[config.mk]
export PLATFORM = asap7
export DESIGN_NAME = pipeline_hazard_ctrl
export DESIGN_NICKNAME = d
export VERILOG_FILES = /design/src/rtl/pipeline_pkg.sv /design/src/rtl/hazard_cmp.sv /design/src/rtl/pipeline_hazard_ctrl.sv
export SDC_FILE = /design/constraint.sdc
export NUM_CORES = 1
export LEC_CHECK = 0
export ABC_AREA = 1
export BUFFER_PORTS_ARGS = -buffer_cell BUFx4_ASAP7_75t_R
export CELL_PAD_IN_SITES_DETAIL_PLACEMENT = 2
export CELL_PAD_IN_SITES_GLOBAL_PLACEMENT = 2
export CORE_MARGIN = 2
export CORE_UTILIZATION = 36
export CORNER = TC
export CTS_BUF_LIST = BUFx4_ASAP7_75t_R
export CTS_CLUSTER_SIZE = 14
export DETAILED_ROUTE_END_ITERATION = 6
export GPL_ROUTABILITY_DRIVEN = 1
export PLACE_DENSITY_LB_ADDON = 0.1
export SYNTH_ARGS = -nofsm -noshare
export SYNTH_HDL_FRONTEND = slang
export SYNTH_HIERARCHICAL = 1
export SYNTH_MINIMUM_KEEP_SIZE = 0
export SYNTH_SLANG_ARGS = --single-unit
[constraint.sdc]
# times in ps, capacitances in fF
create_clock -name clk -period 360 [get_ports clk]
set_clock_uncertainty 20 [all_clocks]
set_input_delay 72 -clock clk [delete_from_list [all_inputs] [get_ports clk]]
set_output_delay 72 -clock clk [all_outputs]
set_load 1 [all_outputs]
[src/rtl/pipeline_pkg.sv]
// Shared types and constants for the RV32I pipeline hazard controller.
// Forwarding build option: PIPELINE_HAZARD_FWD_EN (see pipeline_hazard_ctrl).
package pipeline_pkg;

  localparam int RF_IDX_W = 5;

  typedef struct packed {
    logic                valid;
    logic [RF_IDX_W-1:0] rd;
    logic                we;
    logic                is_load;
  } stage_rec_t;

  localparam logic [1:0] FWD_RF  = 2'b00;
  localparam logic [1:0] FWD_MEM = 2'b01;
  localparam logic [1:0] FWD_WB  = 2'b10;

  localparam logic [6:0] R_TYPE = 7'b0110011;
  localparam logic [6:0] I_TYPE = 7'b0010011;
  localparam logic [6:0] S_TYPE = 7'b0100011;
  localparam logic [6:0] B_TYPE = 7'b1100011;
  localparam logic [6:0] U_TYPE = 7'b0110111;
  localparam logic [6:0] J_TYPE = 7'b1101111;
  localparam logic [6:0] LOAD   = 7'b0000011;

  // The youngest producer (EX) takes precedence over the older one (MEM).
  function automatic logic [1:0] fwd_sel_f(input logic match_ex, input logic match_mem);
    if (match_ex)       return FWD_MEM;
    else if (match_mem) return FWD_WB;
    else                return FWD_RF;
  endfunction

endpackage

[src/rtl/hazard_cmp.sv]
// Compares one shadow-pipeline stage record against one decode source register.
module hazard_cmp
  import pipeline_pkg::*;
(
  input  stage_rec_t          stage,
  input  logic [RF_IDX_W-1:0] rs,
  input  logic                rs_used,
  output logic                match
);

  logic unused_load;
  assign unused_load = stage.is_load;

  // x0 is hardwired to zero, so it never creates a dependency.
  assign match = stage.valid & stage.we & rs_used & (rs != '0) & (stage.rd == rs);

endmodule

[src/rtl/pipeline_hazard_ctrl.sv]
// RAW hazard detection, stall/bubble/flush sequencing and forwarding select
// for a 5-stage RV32I pipeline. Forwarding enabled by PIPELINE_HAZARD_FWD_EN.
module pipeline_hazard_ctrl
  import pipeline_pkg::*;
#(
  parameter int REG_W = RF_IDX_W,
  parameter int CNT_W = 16
) (
  input  logic             clk,
  input  logic             rst,
  input  logic             id_valid,
  input  logic [REG_W-1:0] id_rs1,
  input  logic [REG_W-1:0] id_rs2,
  input  logic             id_rs1_used,
  input  logic             id_rs2_used,
  input  logic [REG_W-1:0] id_rd,
  input  logic             id_rd_we,
  input  logic             id_is_load,
  input  logic             ex_branch_taken,
  output logic             stall,
  output logic             bubble,
  output logic             flush_ifid,
  output logic [1:0]       fwd_a_sel,
  output logic [1:0]       fwd_b_sel,
  output logic [CNT_W-1:0] stall_cnt
);

  stage_rec_t ex_q, mem_q, wb_q;
  stage_rec_t ex_d;
  stage_rec_t stg [3];
  logic [2:0] match_a, match_b;
  logic       stall_raw;
  logic       issue;

  assign stg[0] = ex_q;
  assign stg[1] = mem_q;
  assign stg[2] = wb_q;

  // Index 0 = EX, 1 = MEM, 2 = WB.
  for (genvar s = 0; s < 3; s++) begin : g_cmp
    hazard_cmp u_cmp_a (
      .stage   (stg[s]),
      .rs      (id_rs1),
      .rs_used (id_rs1_used),
      .match   (match_a[s])
    );
    hazard_cmp u_cmp_b (
      .stage   (stg[s]),
      .rs      (id_rs2),
      .rs_used (id_rs2_used),
      .match   (match_b[s])
    );
  end

`ifdef PIPELINE_HAZARD_FWD_EN
  // Only a load in EX cannot be forwarded in time: its data appears at MEM end.
  assign stall_raw = id_valid & ex_q.is_load & (match_a[0] | match_b[0]);

  logic unused_wb_match;
  assign unused_wb_match = match_a[2] | match_b[2];

  always_ff @(posedge clk or negedge rst) begin
    if (!rst) begin
      fwd_a_sel <= FWD_RF;
      fwd_b_sel <= FWD_RF;
    end else if (issue) begin
      fwd_a_sel <= fwd_sel_f(match_a[0], match_a[1]);
      fwd_b_sel <= fwd_sel_f(match_b[0], match_b[1]);
    end else begin
      fwd_a_sel <= FWD_RF;
      fwd_b_sel <= FWD_RF;
    end
  end
`else
  // The register file is written at the WB edge, so a WB producer still stalls.
  assign stall_raw = id_valid & ((|match_a) | (|match_b));
  assign fwd_a_sel = FWD_RF;
  assign fwd_b_sel = FWD_RF;
`endif

  assign issue = id_valid & ~stall_raw & ~ex_branch_taken;

  always_comb begin
    ex_d = '0;
    if (issue) begin
      ex_d.valid   = 1'b1;
      ex_d.rd      = id_rd;
      ex_d.we      = id_rd_we;
      ex_d.is_load = id_is_load;
    end
  end

  // A taken branch kills the decode instruction, overriding any pending stall.
  always_comb begin
    stall      = 1'b0;
    bubble     = 1'b0;
    flush_ifid = 1'b0;
    if (rst) begin
      if (ex_branch_taken) begin
        flush_ifid = 1'b1;
        bubble     = 1'b1;
      end else begin
        stall  = stall_raw;
        bubble = stall_raw;
      end
    end
  end

  always_ff @(posedge clk or negedge rst) begin
    if (!rst) begin
      ex_q  <= '0;
      mem_q <= '0;
      wb_q  <= '0;
    end else begin
      wb_q  <= mem_q;
      mem_q <= ex_q;
      ex_q  <= ex_d;
    end
  end

  always_ff @(posedge clk or negedge rst) begin
    if (!rst) begin
      stall_cnt <= '0;
    end else if (stall && (stall_cnt != '1)) begin
      stall_cnt <= stall_cnt + 1'b1;
    end
  end

endmodule

==> impl_metrics.json, run 1 <==
{
  "status": "complete, but fails checks",
  "violations": "setup timing",
  "drt-total-wl_um": 800,
  "gp_congestion": 0.5043,
  "drtPass1Iterations": 2,
  "m2_length_um": 277,
  "reg2reg_to": "stall_cnt[7]",
  "m4_usage_pct": 1.961,
  "maxCapViolCount": 0,
  "clkLatencyLatePin_ps": 56,
  "syn_area_um2": 39.32,
  "clock-sinks": 37,
  "drt_iter0_drc": 34,
  "regArea_um2": 14.03,
  "dpl_worst_slack_ps": -20.29,
  "area.growth.synth_to_final_pct": 25.51,
  "final_common_cell": "NOR2x1",
  "setup_tns_ps": -69.53,
  "h-tree-depth": 2,
  "die_area_um2": 208.8,
  "finalSetupViolCount": 2,
  "peakVddDrop_mv": 1.427,
  "path_max_fanout": 3,
  "nFillCells": 713,
  "p_total_mw": 0.2111,
  "worstMarginPinSlew_ps": 91.07,
  "final_design_area_no_fill_um2": 49.35,
  "hold_viol_final": 0,
  "r2r_cells": 14,
  "cts_root_buf": "BUFx4",
  "detail_route.wl_per_cell_um": 1.774,
  "syn_inst": 278,
  "r2r_start": "mem_q[2]",
  "timing.final.ws_setup_ps": -34.87,
  "wl_m3_um": 437,
  "cts_tree": "built",
  "die_h_um": 14.45,
  "slew_viol_final": 0,
  "endpoint_kind": "primary output",
  "placed_cell_area_um2": 47.65,
  "grt_pass1_vias": 2516,
  "port_buffers": 40,
  "p_per_area_nw_per_um2": 4277,
  "wl_m4_um": 45,
  "clkSlewWorstSetupHoldPaths_ps": 23,
  "rows": 38,
  "min_path_type": "in -> async",
  "hold_slack_ps": 9.305,
  "top_usage_layer": "M3",
  "worstSetupPathType": "reg -> out",
  "grt.m3_usage_pct": 10.74,
  "coreArea_um2": 106.4,
  "rsz0062_at_grt": "true",
  "fmax_ghz": 2.532,
  "diodes": 0,
  "m2_usage_pct": 8.427,
  "dp_hpwl_um": 656,
  "p_leak_nw": 38.32,
  "syn_area_per_cell_um2": 0.1414,
  "chipWidth_um": 14.45,
  "drc": 0,
  "clk_path_buf_depth": 2,
  "critPathLaunch": "mem_q[2]",
  "multiInputGateArea_um2": 22.73,
  "fin_crit_sh_pct": 109.7,
  "nets": 397,
  "ant_nets": 0,
  "cp-start-kind": "register",
  "initial_core_util_pct": 36.97,
  "fin_crit_ps": 394.9,
  "via_count": 2368,
  "yosys_warnings": 38,
  "crit_required_ps": 268,
  "numCtsBuffers": 5,
  "grt_pass1_wl_um": 1250,
  "drive_gt1_share_pct": 35.20,
  "grt_usage_pct": 4.744,
  "vias_per_cell": 5.251,
  "grt_max_degree": 28,
  "layout_common_cells": "51 x NOR2x1, 44 x BUFx4, 37 x DFFASRHQNx1, 37 x TIEHIx1, 33 x XOR2x2",
  "arrival_ps": 303,
  "relSlewSlack_pct": 71.54,
  "io_pins": 46,
  "rrSetupSlack_ps": 12,
  "grt.overflow.total": 0
}
per-stage QoR:
stage | cells | utilization (%)
detailed placement | 436 | 44.79
floorplan | 317 | -
global placement | 436 | 44.79
CTS | 449 | 46.12
global route | 451 | 46.40
finish | 451 | 46.40
metal layers:
layer,vias to the layer above,part of all wire (%)
M7,-,0
M6,0,0
M5,0,5.0
M4,38,5.6
M3,69,55
M2,1307,35
M1,954,-
power by group:
group | total (mW) | internal [mW] | switching, mW
Combinational | 0.0542 | 0.0249 | 0.0292
Clock | 0.0735 | 0.0319 | 0.0416
Sequential | 0.0834 | 0.0812 | 0.00223
Total | 0.211 | 0.138 | 0.0731
area by class of cell:
class,count,share of cell area [%]
multi-input cells,187,46.06
flip-flops and latches,37,28.42
repair buffers,54,11.14
inverters,48,4.756
well taps,76,4.490
tie cells,41,3.634
clock buffers,6,1.241
clock inverters,2,0.2659
flip-flops by register name, summed over array words and instances (netlist names):
signal	cells
mem_q	7
stall_cnt	16
ex_q	7
stg	7
worst max-delay path, cell delays in order, from the launching register on:
cell and delay, ps:
DFFASRHQNx1 63, INVx2 18, XOR2x1 24, NOR2x1 13
NAND2x1 17, NOR2x1 16, NOR2x1 14, NAND3x1 16
BUFx3 23, AO21x1 22, BUFx4f 19
what timing repair did:
action                                  in CTS  in global routing
hold buffers                                 1                  0
gates resized for setup                     16                  3
pin swaps                                   12                 15
setup buffers                                4                  2
endpoints found under the setup margin       2                 12
gates cloned                                 0                  1
hold endpoints to repair                    10                  0
worst max-delay path by stage:
| stage | to | cells after the start | slack (ps) |
|---|---|---|---|
| 5_1_grt | stall | 11 | -48 |
| 2_1_floorplan | stall_cnt[8] | 13 | 4 |
| 3_3_place_gp | bubble | 10 | -20 |
| 4_1_cts | bubble | 10 | -46 |
| 6_report | bubble | 10 | -35 |
| 3_5_place_dp | bubble | 10 | -20 |
No activity file was read; power rests on OpenSTA's default activity.
==> run 2, diff against run 1 <==
--- a/config.mk
+++ b/config.mk
@@ -6,6 +6,7 @@
 export NUM_CORES = 1
 export LEC_CHECK = 0
 export ABC_AREA = 1
+export ABC_CLOCK_PERIOD_IN_PS = 360
 export BUFFER_PORTS_ARGS = -buffer_cell BUFx4_ASAP7_75t_R
 export CELL_PAD_IN_SITES_DETAIL_PLACEMENT = 2
 export CELL_PAD_IN_SITES_GLOBAL_PLACEMENT = 2
@@ -19,6 +20,4 @@
 export PLACE_DENSITY_LB_ADDON = 0.1
 export SYNTH_ARGS = -nofsm -noshare
 export SYNTH_HDL_FRONTEND = slang
-export SYNTH_HIERARCHICAL = 1
-export SYNTH_MINIMUM_KEEP_SIZE = 0
 export SYNTH_SLANG_ARGS = --single-unit
==> run 2 against run 1 <==
Against the previous run:
- synthesized cell count is 2.2% lower
- worst hold slack better by 9.3 ps
- non-clock buffer count is 5 higher
- the run still ends with setup timing unresolved
- wire length is 4.6% higher
==> impl_metrics.json, run 2 <==
{
  "syn_area_um2": 40.66,
  "initial_core_util_pct": 37.64,
  "synthTopCellsByArea": "DFFASRHQNx1 34%, XOR2x2 13%, NAND3x1 8.3%, NOR2x1 5.8%, XNOR2x2 5.1%",
  "synth_area_leader_cell": "DFFASRHQNx1",
  "yosys_warnings": 1,
  "diodes": 0,
  "via_count": 2480,
  "p_seq_share_pct": 40.3,
  "ys_types": 29,
  "drc": 0,
  "layout_common_cells": "43 x BUFx4, 37 x DFFASRHQNx1, 37 x TIEHIx1, 33 x XOR2x2, 32 x INVx1",
  "path_cells": "BUFx3 > XNOR2x2 > NOR2x1 > NAND3x1 > NAND2x1 > OAI21x1 > AOI21x1 > AO21x1 > BUFx4f",
  "switchingPower_mw": 0.07069,
  "cts_tree": "built",
  "ys_ff_latch": 37,
  "drtPass1Iterations": 3,
  "timing.final.ws_setup_ps": -36.80,
  "drive_gt1_share_pct": 41.85,
  "slew_viol_final": 0,
  "hold_depth": 2,
  "rows": 38,
  "slowest_delay_ps": 70,
  "cts_root_buf": "BUFx4",
  "vias_per_cell": 5.586,
  "status": "complete, but fails checks",
  "wl_m3_um": 395,
  "grt.overflow.total": 0,
  "drt_iter0_drc": 38,
  "ys_async_sr_fraction_pct": 100.0,
  "nets": 390,
  "gp_congestion": 0.5490,
  "endpoint_kind": "primary output",
  "hp-start": "id_rd_we",
  "die_h_um": 14.63,
  "ys.flop_type": "DFFASRHQNx1",
  "wl_m4_um": 53,
  "finalSetupViolCount": 2,
  "final_cells": 444,
  "detail_route.wl_per_cell_um": 1.885,
  "arrival_ps": 305,
  "worstMarginPinSlew_ps": 114.8,
  "violations": "setup timing",
  "numCtsBuffers": 5,
  "top_register": "stall_cnt",
  "r2r_start": "ex_q[4]",
  "p_total_mw": 0.2008,
  "fin_crit_sh_pct": 110.2,
  "relSlewSlack_pct": 64.12,
  "p_leak_nw": 40.20,
  "p_sw_share_pct": 35.21,
  "fmax_ghz": 2.520,
  "grt_max_degree": 38,
  "synth.most_common_cell": "DFFASRHQNx1",
  "internal_power_mw": 0.1301,
  "area.growth.synth_to_final_pct": 24.13,
  "dp_hpwl_um": 673.7,
  "m2_length_um": 355,
  "crit_required_ps": 268,
  "synth_commonest_cells": "37 x DFFASRHQNx1, 33 x XOR2x2, 32 x INVx1, 27 x NOR2x1",
  "worstSetupPathType": "reg -> out",
  "hold_viol_final": 0,
  "io_pins": 46,
  "p_clk_share_pct": 35.0,
  "dp.cells": 428,
  "min_path_type": "in -> reg",
  "peakVddDrop_mv": 1.694,
  "min_to": "ex_q[1]",
  "setup_tns_ps": -67.13,
  "grt_pass1_vias": 2548,
  "netlist.area_leader.share_pct": 34.49,
  "fin_crit_ps": 396.8,
  "clkSlewWorstSetupHoldPaths_ps": 25,
  "clk_path_buf_depth": 2,
  "path_max_fanout": 3,
  "hold_buffers": 0,
  "final_common_cell": "BUFx4",
  "coreArea_um2": 108.0,
  "die_area_um2": 214.0,
  "syn_inst": 272,
  "syn_area_per_cell_um2": 0.1495,
  "h-tree-depth": 2,
  "drt-total-wl_um": 837,
  "port_buffers": 40,
  "final_design_area_no_fill_um2": 50.48,
  "p_comb_share_pct": 24.7,
  "cp-start-kind": "register",
  "r2r_cells": 13,
  "grt_usage_pct": 5.062,
  "placed_cell_area_um2": 48.62,
  "grt_pass1_wl_um": 1356,
  "chipWidth_um": 14.63,
  "largest_register_ffs": 16,
  "ys_seq_area_share_pct": 34.49,
  "rrSetupSlack_ps": 3,
  "clock-sinks": 37,
  "ant_nets": 0,
  "reg2reg_to": "stall_cnt[5]",
  "clkLatencyLatePin_ps": 58,
  "rsz0062_at_grt": "true",
  "slowest_stage": "DFFASRHQNx1",
  "p_per_area_nw_per_um2": 3978,
  "maxCapViolCount": 0
}
[run 2: power groups by stage]
stage | clock network (mW) | registers [mW] | logic, mW
CTS | 0.0736 | 0.0811 | 0.0496
global route | 0.0773 | 0.0813 | 0.0526
finish | 0.0702 | 0.0810 | 0.0496
detailed placement | 0 | 0.0839 | 0.0472
floorplan | 0 | 0.0834 | 0.0320
global placement | 0 | 0.0838 | 0.0468
[run 2: cells by family (layout without fill, tap and decap cells)]
kind of cell / Yosys count / count (layout) / share of synthesized area, %
AND/OR/NAND/NOR: 110 / 110 / 32.09
buffers and inverters: 51 / 108 / 7.709
XOR/XNOR: 47 / 47 / 18.57
flip-flops: 37 / 37 / 34.49
AO/OA/AOI/OAI: 25 / 25 / 6.920
other: 2 / 41 / 0.2151
[run 2: final cells by class]
class | instances | area, um2
Fill cell | 700 | 57.56
Multi-Input combinational cell | 182 | 23.59
Sequential cell | 37 | 14.03
Timing Repair Buffer | 59 | 6.211
Tap cell | 76 | 2.216
Inverter | 41 | 1.954
Tie cell | 41 | 1.793
Clock buffer | 5 | 0.5103
Clock inverter | 3 | 0.1750
[run 2: timing repair]
item / 4_1_cts / 5_1_grt
setup buffers: 7 / 1
pin swaps: 12 / 9
gates resized for setup: 5 / 3
endpoints found under the setup margin: 2 / 2
[run 2: per-layer routing]
| metal | share of wire (%) | GRT usage [%] |
|---|---|---|
| M5 | 3.9 | 1.753 |
| M4 | 6.3 | 1.880 |
| M2 | 42 | 11.30 |
| M6 | 0 | 0 |
| M3 | 47 | 9.824 |
| M7 | 0 | 0 |
[run 2: through the flow]
stage                     hold slack (ps)  util [%]  worst slack, ps
final                               18.63     46.72           -36.80
after global routing                14.76     46.72           -51.82
after CTS                           16.92     46.48           -40.09
after detailed placement            33.91     45.01           -11.73
after global placement              33.76     45.01           -9.775
after floorplan                     30.84         -            19.73
[run 2: worst max-delay path by stage]
stage / end / from / slack [ps] / cells after the start
floorplan: stall / id_rs1[3] / 20 / 9
global placement: bubble / id_rs2_used / -10 / 11
detailed placement: bubble / id_rs2_used / -12 / 11
CTS: bubble / ex_q[5] / -40 / 9
global route: bubble / ex_q[1] / -52 / 10
finish: bubble / ex_q[5] / -37 / 9
[run 2: critical path, delay by kind of cell (launching register included)]
kind | cells | cell delay, ps
buffers and inverters | 2 | 47
AND/OR/NAND/NOR | 3 | 44
XOR/XNOR | 1 | 30
flip-flops | 1 | 70
AO/OA/AOI/OAI | 3 | 57
